[src/rtl/alu_share_ctrl_pkg.sv]
// Shared encodings for the ALU sharing controller: FSM states, ALU operation
// selects and branch-compare selects.
package alu_share_ctrl_pkg;

  typedef enum logic [1:0] {
    ST_IDLE = 2'd0,
    ST_EXEC = 2'd1,
    ST_RESP = 2'd2
  } state_e;

  // ALUC: 11xx arithmetic, 10xx bitwise, 01xx shifts, 00xx yields zero
  localparam logic [3:0] ALU_ADD = 4'b1100;
  localparam logic [3:0] ALU_SUB = 4'b1101;
  localparam logic [3:0] ALU_AND = 4'b1000;
  localparam logic [3:0] ALU_OR  = 4'b1001;
  localparam logic [3:0] ALU_XOR = 4'b1010;
  localparam logic [3:0] ALU_NOR = 4'b1011;
  localparam logic [3:0] ALU_SLL = 4'b0100;
  localparam logic [3:0] ALU_SRL = 4'b0101;
  localparam logic [3:0] ALU_SRA = 4'b0110;
  localparam logic [3:0] ALU_ROL = 4'b0111;

  localparam logic [1:0] ALUB_EQ = 2'b00;
  localparam logic [1:0] ALUB_NE = 2'b01;
  localparam logic [1:0] ALUB_LT = 2'b10;
  localparam logic [1:0] ALUB_GE = 2'b11;

endpackage

[src/rtl/alu_share_ctrl_rr_arb_2.sv]
// Two-way round-robin arbiter: when both request, ptr chooses the winner;
// a lone requester always wins. Output is one-hot or zero.
module rr_arb_2 (
  input  logic [1:0] valid,
  input  logic       ptr,
  output logic [1:0] grant
);

  always_comb begin
    grant = 2'b00;
    case (valid)
      2'b01:   grant = 2'b01;
      2'b10:   grant = 2'b10;
      2'b11:   grant = ptr ? 2'b10 : 2'b01;
      default: grant = 2'b00;
    endcase
  end

endmodule

[src/rtl/alu_share_ctrl.sv]
// Shares one external combinational ALU between two requesters: accept one op,
// drive registered operands, capture the result, return it on a response channel.
module alu_share_ctrl
  import alu_share_ctrl_pkg::*;
#(
  parameter int WIDTH = 16,
  parameter int CNT_W = 16
) (
  input  logic             clk,
  input  logic             rst,
  input  logic [1:0]       req_valid,
  output logic [1:0]       req_ready,
  input  logic [WIDTH-1:0] req_a0,
  input  logic [WIDTH-1:0] req_b0,
  input  logic [WIDTH-1:0] req_a1,
  input  logic [WIDTH-1:0] req_b1,
  input  logic [3:0]       req_aluc0,
  input  logic [3:0]       req_aluc1,
  input  logic [1:0]       req_alub0,
  input  logic [1:0]       req_alub1,
  input  logic             req_unsig0,
  input  logic             req_unsig1,
  output logic [WIDTH-1:0] alu_a,
  output logic [WIDTH-1:0] alu_b,
  output logic [3:0]       alu_aluc,
  output logic [1:0]       alu_alub,
  output logic             alu_unsig,
  input  logic [WIDTH-1:0] alu_out,
  input  logic             alu_check,
  output logic [1:0]       rsp_valid,
  input  logic [1:0]       rsp_ready,
  output logic [WIDTH-1:0] rsp_out,
  output logic             rsp_check,
  output logic             busy,
  output logic [CNT_W-1:0] op_count
);

  state_e           state_q, state_d;
  logic             ptr_q, ptr_d;
  logic             owner_q, owner_d;
  logic [WIDTH-1:0] a_q, a_d, b_q, b_d;
  logic [3:0]       aluc_q, aluc_d;
  logic [1:0]       alub_q, alub_d;
  logic             unsig_q, unsig_d;
  logic [WIDTH-1:0] rsp_out_q, rsp_out_d;
  logic             rsp_check_q, rsp_check_d;
  logic [CNT_W-1:0] cnt_q, cnt_d;
  logic [1:0]       grant;
  logic             sel;

  rr_arb_2 u_arb (
    .valid (req_valid),
    .ptr   (ptr_q),
    .grant (grant)
  );

  assign sel = grant[1];

  always_ff @(posedge clk) begin
    if (rst) begin
      state_q     <= ST_IDLE;
      ptr_q       <= 1'b0;
      owner_q     <= 1'b0;
      a_q         <= '0;
      b_q         <= '0;
      aluc_q      <= '0;
      alub_q      <= '0;
      unsig_q     <= 1'b0;
      rsp_out_q   <= '0;
      rsp_check_q <= 1'b0;
      cnt_q       <= '0;
    end else begin
      state_q     <= state_d;
      ptr_q       <= ptr_d;
      owner_q     <= owner_d;
      a_q         <= a_d;
      b_q         <= b_d;
      aluc_q      <= aluc_d;
      alub_q      <= alub_d;
      unsig_q     <= unsig_d;
      rsp_out_q   <= rsp_out_d;
      rsp_check_q <= rsp_check_d;
      cnt_q       <= cnt_d;
    end
  end

  always_comb begin
    state_d     = state_q;
    ptr_d       = ptr_q;
    owner_d     = owner_q;
    a_d         = a_q;
    b_d         = b_q;
    aluc_d      = aluc_q;
    alub_d      = alub_q;
    unsig_d     = unsig_q;
    rsp_out_d   = rsp_out_q;
    rsp_check_d = rsp_check_q;
    cnt_d       = cnt_q;
    req_ready   = 2'b00;
    rsp_valid   = 2'b00;
    case (state_q)
      ST_IDLE: begin
        req_ready = grant;
        if (|grant) begin
          owner_d = sel;
          a_d     = sel ? req_a1     : req_a0;
          b_d     = sel ? req_b1     : req_b0;
          aluc_d  = sel ? req_aluc1  : req_aluc0;
          alub_d  = sel ? req_alub1  : req_alub0;
          unsig_d = sel ? req_unsig1 : req_unsig0;
          state_d = ST_EXEC;
        end
      end
      ST_EXEC: begin
        rsp_out_d   = alu_out;
        rsp_check_d = alu_check;
        state_d     = ST_RESP;
      end
      ST_RESP: begin
        rsp_valid = owner_q ? 2'b10 : 2'b01;
        // Only the owner's ready completes the handshake
        if (rsp_ready[owner_q]) begin
          state_d = ST_IDLE;
          ptr_d   = ~owner_q;
          cnt_d   = cnt_q + CNT_W'(1);
        end
      end
      default: state_d = ST_IDLE;
    endcase
  end

  assign alu_a     = a_q;
  assign alu_b     = b_q;
  assign alu_aluc  = aluc_q;
  assign alu_alub  = alub_q;
  assign alu_unsig = unsig_q;
  assign rsp_out   = rsp_out_q;
  assign rsp_check = rsp_check_q;
  assign busy      = (state_q != ST_IDLE);
  assign op_count  = cnt_q;

endmodule
[config.mk]
export PLATFORM = ihp-sg13g2
export DESIGN_NAME = alu_share_ctrl
export DESIGN_NICKNAME = d
export VERILOG_FILES = /design/src/rtl/alu_share_ctrl_pkg.sv /design/src/rtl/alu_share_ctrl_rr_arb_2.sv /design/src/rtl/alu_share_ctrl.sv
export SDC_FILE = /design/constraint.sdc
export NUM_CORES = 1
export LEC_CHECK = 0
export ABC_AREA = 1
export BUFFER_PORTS_ARGS = -buffer_cell sg13g2_buf_2
export CAP_MARGIN = 25
export CORE_UTILIZATION = 40
export DETAILED_ROUTE_END_ITERATION = 10
export HOLD_SLACK_MARGIN = 0.02
export PLACE_DENSITY = 0.81
export SLEW_MARGIN = 20
export SYNTH_ARGS = -nofsm -noshare
export SYNTH_HDL_FRONTEND = slang
export SYNTH_SLANG_ARGS = --single-unit
export TNS_END_PERCENT = 50
[constraint.sdc]
create_clock -name clk -period 2.85 [get_ports clk]
set_input_delay 0.285 -clock clk [delete_from_list [all_inputs] [get_ports clk]]
set_output_delay 0.285 -clock clk [all_outputs]
set_load 0.1 [all_outputs]
# Word level (Yosys, flattened, before mapping)
# Cells that the tools add are included.
# word_totals
register_bits,76
input_bits,101
output_inout_bits,77
wordCells,42
# classes
addsub,1
order_cmp,1
n_eq_ne,7
n_mux,15
bitwise,1
n_reduce_logical,6
# ops
op,n
16-bit two-way mux,2
"16-bit by 1-bit adder with 16-bit output, second input constant",1
2-bit two-way mux,7
2-bit case mux with 3 select lines,2
"2-bit equality test, second input constant",3
2-bit AND reduction,3
"2-bit by 1-bit equality test with 1-bit output, second input constant",2
4-bit two-way mux,1
"2-bit inequality test, second input constant",2
1-bit two-way mux,3
2-bit logical NOT,1
"1-bit by 2-bit less-than comparator with 1-bit output, second input constant",1
2-bit nonzero test,1
2-bit OR reduction,1
1-bit NOT,1

# Longest topological paths before layout
# Gate-level depths: netlist of run 1.
# depth
ltp_word,5
mapped_depth,11
mapped_depth_nobuf,11

# Cells and area by module
# From an unflattened synthesis of run 1, not the netlist that was laid out.
# unflattened
hier_cells,401
area_unflattened_um2,6715.1
# by_module_without_submodules
mod,n_inst,cells_each,area_per_inst_um2,seq_area_each_um2
alu_share_ctrl,1,396,6660.7,3723.1
rr_arb_2,1,5,54.4,0.0

# Worst setup path before layout of run 1
# Ideal clock, no wire load.
# synth_timing
path_kind,reg-to-reg
from,register cnt_q[2] (netlist: op_count[2])
to,register cnt_q[13] (netlist: op_count[13])
setup_time_ns,0.131
arrival_time_ns,1.550
required_ns,2.719
slack_ns,1.169
stages_incl_launch_ff,10
n_path_buf,0
synth_period_minus_slack_ns,1.681
cell_sequence,dfrbpq_1 inv_1 nor3_2 nand4_1 nor3_2 nand4_1 nor2_1 and2_1 nor2_1 nor3_1
# synth_between
elab_chain_len,1
# synth_rtl
item,line_no,source
start: declaration,alu_share_ctrl.sv:47,"logic [CNT_W-1:0] cnt_q, cnt_d;"
start signal: assignment,alu_share_ctrl.sv:83,cnt_q <= cnt_d;
16-bit by 1-bit adder with 16-bit output,alu_share_ctrl.sv:125,cnt_d = cnt_q + CNT_W'(1);
# No other way between the ends.
# A chain may end at the register's enable or synchronous reset.

# Final worst setup path of run 1
# layout_timing
from,register ptr_q
to,register a_q[11] (netlist: alu_a[11])
# layout_between
elab_chain_len,4
word_cells_on_any_way,5
classes_between,mux (3); reduce/logical (2)
# layout_rtl
item,line_no,source
start: declaration,alu_share_ctrl.sv:39,"logic ptr_q, ptr_d;"
start signal: assignment,alu_share_ctrl.sv:74,ptr_q <= ptr_d;
2-bit two-way mux (*),alu_share_ctrl_rr_arb_2.sv:14,2'b11: grant = ptr ? 2'b10 : 2'b01;
2-bit case mux with 3 select lines (*),alu_share_ctrl_rr_arb_2.sv:11,case (valid)
2-bit OR reduction,alu_share_ctrl.sv:104,if (|grant) begin
2-bit AND reduction (no source line),n/a,
end signal: assignment,alu_share_ctrl.sv:64,a_q <= '0;
end signal: assignment,alu_share_ctrl.sv:76,a_q <= a_d;
end: declaration,alu_share_ctrl.sv:41,"logic [WIDTH-1:0] a_q, a_d, b_q, b_d;"
# Every way passes the cells marked *; elsewhere a longest branch is shown, timed or not.

==> PnR_summary.wiki, run 1 <==
{| class="wikitable"
! Metric !! Value
|-
| Transition at the pin with the smallest max-transition slack || 0.2523 ns
|-
| Worst vdd ir || 0.003712 V
|-
| Distinct cell type count of the synthesized netlist || 19
|-
| Number of iterations in the first detailed-routing pass || 4
|-
| Max-cap violations || 0
|-
| Nature of the critical path startpoint || flop
|-
| Final period demand of the worst path || 1.592 ns
|-
| Die Area || 26150 sq um
|-
| Routed wirelength normalized by instance count || 23.70 um
|-
| CTS Hold Bufs || 0
|-
| Hold path endpoint || rsp_out[6]$_SDFFE_PP0P_
|-
| DRC viols || 0
|-
| Cell internal power dissipation || 2.105 mW
|-
| Setup skew after layout || 0.004310 ns
|-
| Hold Crit Depth || 3
|-
| Global-route wire length before repair || 25.14 mm
|-
| Placed Cells || 666
|-
| Clock Latency Late Sink || 0.33 ns
|-
| TNS Setup || 0 ns
|-
| Post-route clock period utilization || 55.87%
|-
| Final standard cell utilization of the core || 57.63%
|-
| Htree depth || 4
|-
| Number of tap cells added at floorplan || 0
|-
| Synthesized instance count || 402
|-
| Result of the run || finished with violations
|-
| Clk pin slew, worst setup/hold paths || 0.04 ns
|-
| Total vias in the final route || 3606
|-
| Core region area || 15750 sq um
|-
| Highest clock rate || 0.6280 GHz
|-
| Relative area change from synthesis to final layout || 41.30%
|-
| Seq/Total Area, Yosys || 57.97%
|-
| Power share of the combinational group || 20.1%
|-
| Maximum fanout count along the critical path || 8
|-
| Count of warnings emitted by yosys || 1
|-
| Sequential group share of total power || 55.2%
|-
| Number of resized instances in the post-cts repair step || 0
|-
| Post-layout instance count excluding filler cells || 687
|-
| Clock network power share || 24.7%
|-
| Max Transition Viols Final || 0
|-
| Share of post-route cells with drive strength above 1 || 29.84%
|-
| Global route overflow || 0
|-
| Number of global-route vias before repair || 3677
|-
| Detail Route Antenna Nets || 0
|-
| Pre-CTS setup slack || 1.136 ns
|-
| Number of fillers in the final layout || 888
|-
| Crit path kind || reg -> reg
|-
| Slack of the critical path || 1.258 ns
|-
| Num CTS Buffers || 17
|-
| Synthesized area per cell || 15.98 sq um
|-
| Placed standard-cell area || 8662 sq um
|-
| Worst Reg-to-Reg Cells || 9
|-
| Number of antenna violations at the first check in global routing || 0
|-
| TritonCTS clock tree || built
|-
| Total standard cell area after synthesis || 6423 sq um
|-
| DP Wirelength || 13.70 mm
|-
| Count of endpoints failing setup in the final report || 0
|-
| Total global-route track usage || 8.472%
|-
| Maximum number of pins on one net before global-route repair || 17
|-
| Launch point of the worst hold path || alu_out[6]
|-
| Flip-flop and latch count after synthesis || 76
|-
| Leak Pwr || 465.3 nW
|-
| Failing checks || fanout limit
|-
| Number of buffers inserted by post-CTS setup repair || 0
|-
| Final weighted congestion in routability-driven placement || 0.5716
|-
| Count of nets after finishing || 786
|-
| # clock sinks || 76
|-
| Die H || 161.7 um
|-
| Boundary Pins || 178
|-
| Hold/Removal Path Class || in -> reg
|-
| Die Span X || 161.7 um
|-
| Power density over cell area || 316.3 nW/um^2
|-
| Net switching component of the power || 0.7654 mW
|-
| Switching share of power || 26.66%
|-
| Endpoint of the worst-slack reg-to-reg timing path || alu_a[11]$_SDFFE_PP0P_
|-
| Required time reported for the critical path endpoint || 3.04 ns
|-
| Clock Tree Root || sg13g2_buf_4
|-
| Post-DR vias/cell || 5.249
|-
| Critical Path End Type || flop
|-
| Buffer levels on the longest clock path || 2
|-
| Final design instance area without fill || 9076 sq um
|-
| Initial core utilization || 40.79%
|-
| Antenna diode count || 0
|-
| Number of buffers added on ports || 177
|-
| WP data arrival || 1.78 ns
|-
| Endpoints failing hold || 0
|-
| RSZ-0062 raised after global routing || no
|-
| Total detailed-routing wirelength || 16.28 mm
|-
| Max-slew headroom || 89.94%
|-
| Core Rows || 33
|-
| Violation count after the first detailed-routing iteration || 224
|-
| Pins over their fanout limit || 1
|-
| Launching point of the worst reg2reg path || ptr_q$_SDFFE_PP0P_
|-
| Setup slack, reg-to-reg || 1.26 ns
|}
power by group through the flow:
stage               clock, mW  combinational [mW]  sequential (mW)
floorplan                   0               0.133             1.87
global placement            0               0.567             1.60
detailed placement          0               0.575             1.60
CTS                     0.726               0.576             1.59
global route            0.778               0.608             1.59
finish                  0.709               0.576             1.59
placed cells by master, fill, tap and decap left out, drive strengths merged:
master  count
buf       234
o21ai      97
dfrbpq     76
tiehi      76
nor2       63
nand3      40
inv        40
a21oi      20
nor3       18
nand2      13
nor2b       4
nand4       3
and2        1
a221oi      1
nand2b      1
how the worst max path moves through the flow:
| stage | from | endpoint |
|---|---|---|
| final | ptr_q$_SDFFE_PP0P_ | alu_a[11]$_SDFFE_PP0P_ |
| after global placement | req_valid[0] | alu_aluc[0]$_SDFFE_PP0P_ |
| after CTS | ptr_q$_SDFFE_PP0P_ | alu_a[11]$_SDFFE_PP0P_ |
| after global routing | owner_q$_SDFFE_PP0P_ | op_count[15]$_SDFFE_PP0P_ |
| after floorplan | op_count[2]$_SDFFE_PP0P_ | op_count[13]$_SDFFE_PP0P_ |
| after detailed placement | req_valid[0] | alu_a[11]$_SDFFE_PP0P_ |
per-stage QoR:
step / hold WS (ns) / power, mW
after detailed placement: 0.2907 / 2.175
final: 0.1145 / 2.871
after CTS: 0.1025 / 2.888
after global placement: 0.2841 / 2.164
after floorplan: 0.2853 / 2.006
after global routing: 0.09269 / 2.978
sequential cells by signal, indices dropped and copies added (netlist names), 2 cells and up:
register and cells:
alu_a 16, alu_alub 2, alu_aluc 4, alu_b 16, op_count 16, rsp_out 16
state_q 2
cell type report:
cell class                 count  area, sq um  area share [%]
sequential                    76         3723           41.02
multi-input combinational    261         2283           25.15
timing repair buffer         217         1898           20.91
tie                           76        551.6           6.078
clock buffer                  17        391.9           4.318
inverter                      36        206.8           2.279
clock inverter                 4        21.77          0.2399
synthesized netlist by cell type:
library cell / number / area share [%]
sg13g2_nand2_2: 4 / 0.68
sg13g2_inv_1: 34 / 2.9
sg13g2_dfrbpq_1: 76 / 58
sg13g2_nor2b_1: 4 / 0.56
sg13g2_nor2_1: 63 / 7.1
sg13g2_nand3_1: 40 / 5.6
sg13g2_tiehi: 1 / 0.11
sg13g2_o21ai_1: 97 / 14
sg13g2_nand2_1: 9 / 1.0
sg13g2_a21oi_2: 1 / 0.23
sg13g2_inv_4: 2 / 0.34
sg13g2_nand4_1: 3 / 0.51
sg13g2_and2_1: 1 / 0.14
sg13g2_nor3_1: 15 / 2.1
sg13g2_nor3_2: 3 / 0.76
sg13g2_buf_1: 28 / 3.2
sg13g2_nand2b_1: 1 / 0.14
sg13g2_a221oi_1: 1 / 0.23
sg13g2_a21oi_1: 19 / 2.7
per-layer routing:
layer,track usage [%],routed length (um),vias up
Metal1,-,-,1908
Metal2,23.31,9496,1611
Metal3,11.93,6334,87
Metal4,0,452,0
Metal5,0,0,-
worst max-delay path, stage by stage, from the launching register on:
cell	delay, ns
sg13g2_dfrbpq_1	0.17
sg13g2_inv_1	0.04
sg13g2_nand2_1	0.03
sg13g2_nand2_1	0.21
sg13g2_inv_1	0.21
sg13g2_buf_1	0.22
sg13g2_buf_1	0.16
sg13g2_buf_1	0.19
sg13g2_o21ai_1	0.11
sg13g2_o21ai_1	0.12
cells by family after synthesis:
logic type             share of synthesized area (%)
and+or+nand+nor                                18.70
AOI/OAI and AO/OA                              16.84
DFF                                            57.97
buffers and inverters                          6.384
other                                         0.1130
Power figures use the tool's default switching activity.
==> run 2, diff against run 1 <==
--- a/config.mk
+++ b/config.mk
@@ -11,7 +11,7 @@
 export CORE_UTILIZATION = 40
 export DETAILED_ROUTE_END_ITERATION = 10
 export HOLD_SLACK_MARGIN = 0.02
-export PLACE_DENSITY = 0.81
+export PLACE_DENSITY = 0.83
 export SLEW_MARGIN = 20
 export SYNTH_ARGS = -nofsm -noshare
 export SYNTH_HDL_FRONTEND = slang
==> constraint.sdc (replaced) <==
create_clock -name clk -period 1.3 [get_ports clk]
set_input_delay 0.13 -clock clk [delete_from_list [all_inputs] [get_ports clk]]
set_output_delay 0.13 -clock clk [all_outputs]
set_load 0.1 [all_outputs]
==> PnR_summary.wiki, run 2 (same netlist as run 1, synthesis figures left out) <==
{| class="wikitable"
! Metric !! Value
|-
| Number of antenna violations at the first check in global routing || 0 (unchanged)
|-
| Violation count after the first detailed-routing iteration || 224 (unchanged)
|-
| WP data arrival || 1.58 ns (-0.20 ns)
|-
| Count of endpoints failing setup in the final report || 4 (+4)
|-
| Clock Tree Root || sg13g2_buf_4
|-
| Final design instance area without fill || 10440 sq um (+15%)
|-
| Endpoints failing hold || 0 (unchanged)
|-
| Max-slew headroom || 90.59% (+0.65 points)
|-
| Clk pin slew, worst setup/hold paths || 0.04 ns (about the same)
|-
| Total global-route track usage || 9.417% (+0.94 points)
|-
| Post-route clock period utilization || 106.3% (+50 points)
|-
| DRC viols || 0 (unchanged)
|-
| Power, Total || 6.610 mW (+130%)
|-
| Post-DR vias/cell || 5.157 (-1.7%)
|-
| Boundary Pins || 178 (unchanged)
|-
| Die H || 161.7 um (unchanged)
|-
| Launching point of the worst reg2reg path || owner_q$_SDFFE_PP0P_
|-
| Most common library cell in the layout ignoring fill and taps || sg13g2_buf_2
|-
| Core region area || 15750 sq um (unchanged)
|-
| Metal3 WL post-DR || 6.637 mm (+4.8%)
|-
| Crit path kind || reg -> reg
|-
| Number of global-route vias before repair || 3996 (+8.7%)
|-
| Total detailed-routing wirelength || 18.86 mm (+16%)
|-
| Transition at the pin with the smallest max-transition slack || 0.2360 ns (-0.01628 ns)
|-
| Placed Cells || 686 (+3.0%)
|-
| Max Transition Viols Final || 0 (unchanged)
|-
| Routed Metal2 length || 11.60 mm (+22%)
|-
| Setup skew after layout || 0.004883 ns (+0.0005730 ns)
|-
| Launch point of the worst hold path || req_unsig1
|-
| Relative area change from synthesis to final layout || 62.57%
|-
| Final period demand of the worst path || 1.381 ns (-0.2110 ns)
|-
| Clock Latency Late Sink || 0.33 ns (about the same)
|-
| Global route overflow || 0 (unchanged)
|-
| Metal4 wire length || 617 um (+37%)
|-
| Maximum fanout count along the critical path || 4 (-4)
|-
| Global-route wire length before repair || 27.90 mm (+11%)
|-
| Worst vdd ir || 0.01202 V (+220%)
|-
| TritonCTS clock tree || built
|-
| Post-layout instance count excluding filler cells || 782 (+14%)
|-
| Core Rows || 33 (unchanged)
|-
| Critical Path End Type || flop
|-
| Die Span X || 161.7 um (unchanged)
|-
| DP Wirelength || 14.12 mm (+3.1%)
|-
| Buffers and inverters on the worst path || 2 (-3)
|-
| Leak Pwr || 414.8 nW (-11%)
|-
| Number of iterations in the first detailed-routing pass || 4 (unchanged)
|-
| Detail Route Antenna Nets || 0 (unchanged)
|-
| Required time reported for the critical path endpoint || 1.50 ns (-1.54 ns)
|-
| Share of post-route cells with drive strength above 1 || 32.10% (+2.3 points)
|-
| Hold/Removal Path Class || in -> reg
|-
| Commonest cells after routing, fill and taps aside || sg13g2_buf_2 (187), sg13g2_o21ai_1 (97), sg13g2_tiehi (76)
|-
| Nature of the critical path startpoint || flop
|-
| Max-cap violations || 0 (unchanged)
|-
| Pre-CTS setup slack || -0.1120 ns (-1.248 ns)
|-
| Failing checks || fanout limit, setup timing
|-
| CP max stage delay || 0.21 ns (about the same)
|-
| Final weighted congestion in routability-driven placement || 0.5672 (-0.77%)
|-
| Highest clock rate || 0.7240 GHz (+15%)
|-
| Number of buffers added on ports || 177 (unchanged)
|-
| Buffer levels on the longest clock path || 2 (unchanged)
|-
| Slack of the critical path || -0.08130 ns (-1.339 ns)
|-
| Total vias in the final route || 4033 (+12%)
|-
| Number of tap cells added at floorplan || 0 (unchanged)
|-
| Count of nets after finishing || 870 (+11%)
|-
| Initial core utilization || 40.79% (unchanged)
|-
| RSZ-0062 raised after global routing || yes
|-
| Routed wirelength normalized by instance count || 24.11 um (+1.7%)
|-
| Die Area || 26150 sq um (unchanged)
|-
| Power density over cell area || 633.1 nW/um^2 (+100%)
|-
| Maximum number of pins on one net before global-route repair || 17 (unchanged)
|-
| Worst setup path startpoint || owner_q$_SDFFE_PP0P_
|-
| CP max stage cell || sg13g2_dfrbpq_2
|-
| Antenna diode count || 0 (unchanged)
|-
| Crit-path leading delay family || simple AND/OR/NAND/NOR gates
|-
| Result of the run || finished with violations
|-
| Pins over their fanout limit || 1 (unchanged)
|-
| Critical Path, Cell by Cell || nand2_2 -> a21oi_2 -> nand4_1 -> nor3_2 -> nand4_1 -> buf_2 -> nor3_2 -> buf_1 -> o21ai_1 -> nor2b_1
|-
| Placed standard-cell area || 8912 sq um (+2.9%)
|-
| # clock sinks || 76 (unchanged)
|-
| Num CTS Buffers || 17 (unchanged)
|-
| Htree depth || 4 (unchanged)
|}
## run 2: cell types whose count changed in the layout (fill, tap and decap cells not counted), moves of 8 or more
cell	change
sg13g2_buf_1	+29
sg13g2_dfrbpq_2	+9
sg13g2_buf_8	+8
sg13g2_dlygate4sd3_1	+46
sg13g2_dfrbpq_1	-9
sg13g2_buf_2	+9
## run 2: layout make-up
type,instances,area (sq um)
multi-input combinational,261,2351
clock inverter,4,21.77
tie,76,551.6
timing repair buffer,301,3094
sequential,76,3739
inverter,36,212.3
clock buffer,28,471.7
fill,765,5305
## run 2: layer usage
metal   vias up  part of all wire, %  GRT usage [%]
Metal3      104                   35          12.10
Metal4        0                  3.3         0.3300
Metal5        -                    0              0
Metal2     1839                   62          27.08
Metal1     2090                    -              -
## run 2: tightest hold or removal path: stages
cell and delay (ns):
sg13g2_buf_2 0.06, sg13g2_nor2_1 0.06, sg13g2_o21ai_1 0.07
## run 2: what timing repair did
item	CTS	global route
setup buffers	16	5
hold buffers	43	3
cloned	0	0
pin swaps	6	8
resized for setup	9	26
endpoints found under the setup margin	6	38
endpoints found under the hold margin	42	3
## run 2: stage by stage
stage / hold WS [ns] / TNS, ns / utilization, %
after floorplan: 0.2166 / -0.6426 / -
after global placement: 0.2820 / -0.001518 / 56.60
after detailed placement: 0.2883 / -0.2978 / 56.60
after CTS: 0.02170 / -0.2084 / 65.18
after global routing: 0.02124 / -2.134 / 66.31
final: 0.02853 / -0.2157 / 66.31
## run 2: path summary, 6_finish.rpt
| path | to | slack [ns] | depth (start not counted) |
|---|---|---|---|
| min | alu_unsig$_SDFFE_PP0P_ | 0.03 | 3 |
| max reg2reg | op_count[14]$_SDFFE_PP0P_ | -0.08 | 10 |
| min reg2reg | alu_a[10]$_SDFFE_PP0P_ | 0.30 | 2 |
| max | op_count[14]$_SDFFE_PP0P_ | -0.08 | 10 |
## run 2: report_power, final
part,switching (mW),internal (mW)
Sequential,0.0692,3.41
Clock,0.673,1.03
Combinational,1.03,0.397
==> run 3, diff against run 2 <==
--- a/config.mk
+++ b/config.mk
@@ -6,12 +6,15 @@
 export NUM_CORES = 1
 export LEC_CHECK = 0
 export ABC_AREA = 1
+export ABC_CLOCK_PERIOD_IN_PS = 1300
 export BUFFER_PORTS_ARGS = -buffer_cell sg13g2_buf_2
 export CAP_MARGIN = 25
 export CORE_UTILIZATION = 40
 export DETAILED_ROUTE_END_ITERATION = 10
 export HOLD_SLACK_MARGIN = 0.02
 export PLACE_DENSITY = 0.83
+export REMOVE_ABC_BUFFERS = 1
+export SETUP_SLACK_MARGIN = 0.3
 export SLEW_MARGIN = 20
 export SYNTH_ARGS = -nofsm -noshare
 export SYNTH_HDL_FRONTEND = slang
==> PnR_summary.wiki, run 3 (same netlist as run 1, synthesis figures left out) <==
{| class="wikitable"
! Metric !! Value
|-
| Count of endpoints failing setup in the final report || 13 (+9)
|-
| Die Area || 26150 sq um (unchanged)
|-
| Setup skew after layout || 0.005599 ns (+0.0007162 ns)
|-
| Highest clock rate || 0.6506 GHz (-10%)
|-
| Routed wirelength normalized by instance count || 29.46 um (+22%)
|-
| Worst Reg-to-Reg Cells || 9 (-1)
|-
| DP Wirelength || 14.05 mm (-0.54%)
|-
| Final standard cell utilization of the core || 71.64% (+5.3 points)
|-
| Setup slack, reg-to-reg || -0.24 ns (-0.16 ns)
|-
| Leak Pwr || 396.1 nW (-4.5%)
|-
| TritonCTS clock tree || built
|-
| DRC viols || 0 (unchanged)
|-
| Commonest cells after routing, fill and taps aside || sg13g2_buf_2 (192), sg13g2_o21ai_1 (97), sg13g2_tiehi (76)
|-
| Critical Path Stages || 9 (-1)
|-
| Gr busiest metal || Metal2
|-
| Pins over their fanout limit || 1 (unchanged)
|-
| Maximum fanout count along the critical path || 4 (unchanged)
|-
| Number of antenna violations at the first check in global routing || 0 (unchanged)
|-
| Power, Total || 6.731 mW (+1.8%)
|-
| Total detailed-routing wirelength || 24.24 mm (+29%)
|-
| Post-route clock period utilization || 118.2% (+12 points)
|-
| Metal3 layer usage reported by global route || 14.92% (+2.8 points)
|-
| Worst setup path endpoint || op_count[14]$_SDFFE_PP0P_
|-
| Number of iterations in the first detailed-routing pass || 5 (+1)
|-
| Critical Path, Cell by Cell || nand2_2 -> a21oi_2 -> nand4_1 -> nor3_2 -> nand4_1 -> nor3_2 -> buf_1 -> o21ai_1 -> nor2b_1
|-
| Post-DR vias/cell || 5.718 (+11%)
|-
| Slack of the critical path || -0.2369 ns (-0.1556 ns)
|-
| Detail Route Antenna Nets || 0 (unchanged)
|-
| Number of global-route vias before repair || 4218 (+5.6%)
|-
| Max Transition Viols Final || 0 (unchanged)
|-
| Num CTS Buffers || 17 (unchanged)
|-
| Final weighted congestion in routability-driven placement || 0.5810 (+2.4%)
|-
| Sequential cell area || 3732 sq um (-0.19%)
|-
| CP max stage cell || sg13g2_nand4_1
|-
| Total global-route track usage || 10.55% (+1.1 points)
|-
| Launching point of the worst reg2reg path || owner_q$_SDFFE_PP0P_
|-
| Max-cap violations || 0 (unchanged)
|-
| Area of the multi-input gates || 2429 sq um (+3.3%)
|-
| Crit path kind || reg -> reg
|-
| CP max stage delay || 0.23 ns (+0.02 ns)
|-
| Share of post-route cells with drive strength above 1 || 36.33% (+4.2 points)
|-
| Metal4 global-route usage || 0.3647% (+0.035 points)
|-
| Endpoint of the worst-slack reg-to-reg timing path || op_count[14]$_SDFFE_PP0P_
|-
| Number of fillers in the final layout || 642 (-16%)
|-
| Most common library cell in the layout ignoring fill and taps || sg13g2_buf_2
|-
| Count of nets after finishing || 922 (+6.0%)
|-
| Pre-CTS setup slack || -0.03836 ns (+0.07360 ns)
|-
| Clock Tree Root || sg13g2_buf_4
|-
| Buffer levels on the longest clock path || 2 (unchanged)
|-
| Initial core utilization || 40.79% (unchanged)
|-
| Antenna diode count || 0 (unchanged)
|-
| # clock sinks || 76 (unchanged)
|-
| Buffers and inverters on the worst path || 1 (-1)
|-
| Clk pin slew, worst setup/hold paths || 0.04 ns (about the same)
|-
| Endpoints failing hold || 0 (unchanged)
|-
| Worst vdd ir || 0.01079 V (-10%)
|-
| Boundary Pins || 178 (unchanged)
|-
| Transition at the pin with the smallest max-transition slack || 0.2344 ns (-0.001582 ns)
|-
| Die H || 161.7 um (unchanged)
|-
| Global route overflow || 0 (unchanged)
|-
| WP data arrival || 1.75 ns (+0.17 ns)
|-
| Maximum number of pins on one net before global-route repair || 17 (unchanged)
|-
| Critical Path End Type || flop
|-
| Failing checks || fanout limit, setup timing
|-
| Power density over cell area || 596.6 nW/um^2 (-5.8%)
|-
| Core Rows || 33 (unchanged)
|-
| Required time reported for the critical path endpoint || 1.51 ns (about the same)
|-
| Worst setup path startpoint || owner_q$_SDFFE_PP0P_
|-
| Clock Latency Late Sink || 0.34 ns (about the same)
|-
| Global-route wire length before repair || 30.72 mm (+10%)
|-
| Crit-path leading delay family || simple AND/OR/NAND/NOR gates
|-
| Core region area || 15750 sq um (unchanged)
|-
| Nature of the critical path startpoint || flop
|-
| Htree depth || 4 (unchanged)
|-
| Total vias in the final route || 4706 (+17%)
|-
| Max-slew headroom || 90.65% (about the same)
|-
| Result of the run || finished with violations
|-
| Relative area change from synthesis to final layout || 75.65%
|-
| Number of tap cells added at floorplan || 0 (unchanged)
|-
| Metal2 usage || 28.55% (+1.5 points)
|-
| Number of buffers added on ports || 177 (unchanged)
|-
| Violation count after the first detailed-routing iteration || 433 (+93%)
|-
| RSZ-0062 raised after global routing || yes
|-
| Die Span X || 161.7 um (unchanged)
|-
| Final period demand of the worst path || 1.537 ns (+0.1556 ns)
|-
| Hold/Removal Path Class || in -> reg
|}
==> run 3: area by class of cell <==
class	count	area share, %
Clock inverter	4	0.1930
Inverter	36	2.107
Tie cell	76	4.889
Clock buffer	17	3.474
Sequential cell	76	33.08
Multi-Input combinational cell	261	21.53
Timing Repair Buffer	353	34.72
==> run 3: worst register-to-register path: stages, from the launching register on <==
cell             delay [ns]
sg13g2_dfrbpq_2        0.22
sg13g2_nand2_2         0.07
sg13g2_a21oi_2         0.10
sg13g2_nand4_1         0.17
sg13g2_nor3_2          0.14
sg13g2_nand4_1         0.23
sg13g2_nor3_2          0.21
sg13g2_buf_1           0.13
sg13g2_o21ai_1         0.07
sg13g2_nor2b_1         0.08
==> run 3: per-layer routing <==
| metal | routed length (um) | up-vias | share of wire [%] |
|---|---|---|---|
| Metal4 | 2500 | 2 | 10 |
| Metal1 | - | 2178 | - |
| Metal5 | 10 | - | 0.041 |
| Metal3 | 9057 | 348 | 37 |
| Metal2 | 12670 | 2178 | 52 |
==> run 3: through the flow <==
step                      hold WS [ns]  TNS (ns)  instance area, sq um  instances
after global routing           0.01888    -3.228                 11280        823
after detailed placement        0.2892  -0.06355                  8838        679
final                          0.02665    -1.918                 11280        823
after floorplan                 0.1827    -42.95                  6764        449
after global placement          0.2823         0                  8838        679
after CTS                      0.02006  -0.02052                 10590        786
==> run 3: worst min path at each step <==
stage,cells after the start,slack (ns),startpoint,end
2_1_floorplan,1,0.18,rst,state_q[1]$_SDFFE_PP0P_
3_3_place_gp,2,0.28,alu_a[8]$_SDFFE_PP0P_,alu_a[8]$_SDFFE_PP0P_
3_5_place_dp,2,0.29,alu_a[1]$_SDFFE_PP0P_,alu_a[1]$_SDFFE_PP0P_
4_1_cts,3,0.02,req_a1[7],alu_a[7]$_SDFFE_PP0P_
5_1_grt,3,0.02,req_aluc1[1],alu_aluc[1]$_SDFFE_PP0P_
6_report,3,0.03,req_b1[4],alu_b[4]$_SDFFE_PP0P_
==> run 3: power by group <==
| part | total (mW) | switching (mW) | internal (mW) |
|---|---|---|---|
| Sequential | 3.48 | 0.0764 | 3.41 |
| Clock | 1.60 | 0.666 | 0.937 |
| Combinational | 1.64 | 1.11 | 0.538 |
==> run 3: what timing repair did <==
action	in CTS	in global routing
hold endpoints to repair	43	11
cloned	0	0
resized for setup	62	66
pin swaps	13	34
hold buffers	44	13
endpoints found under the setup margin	65	83
setup buffers	42	24
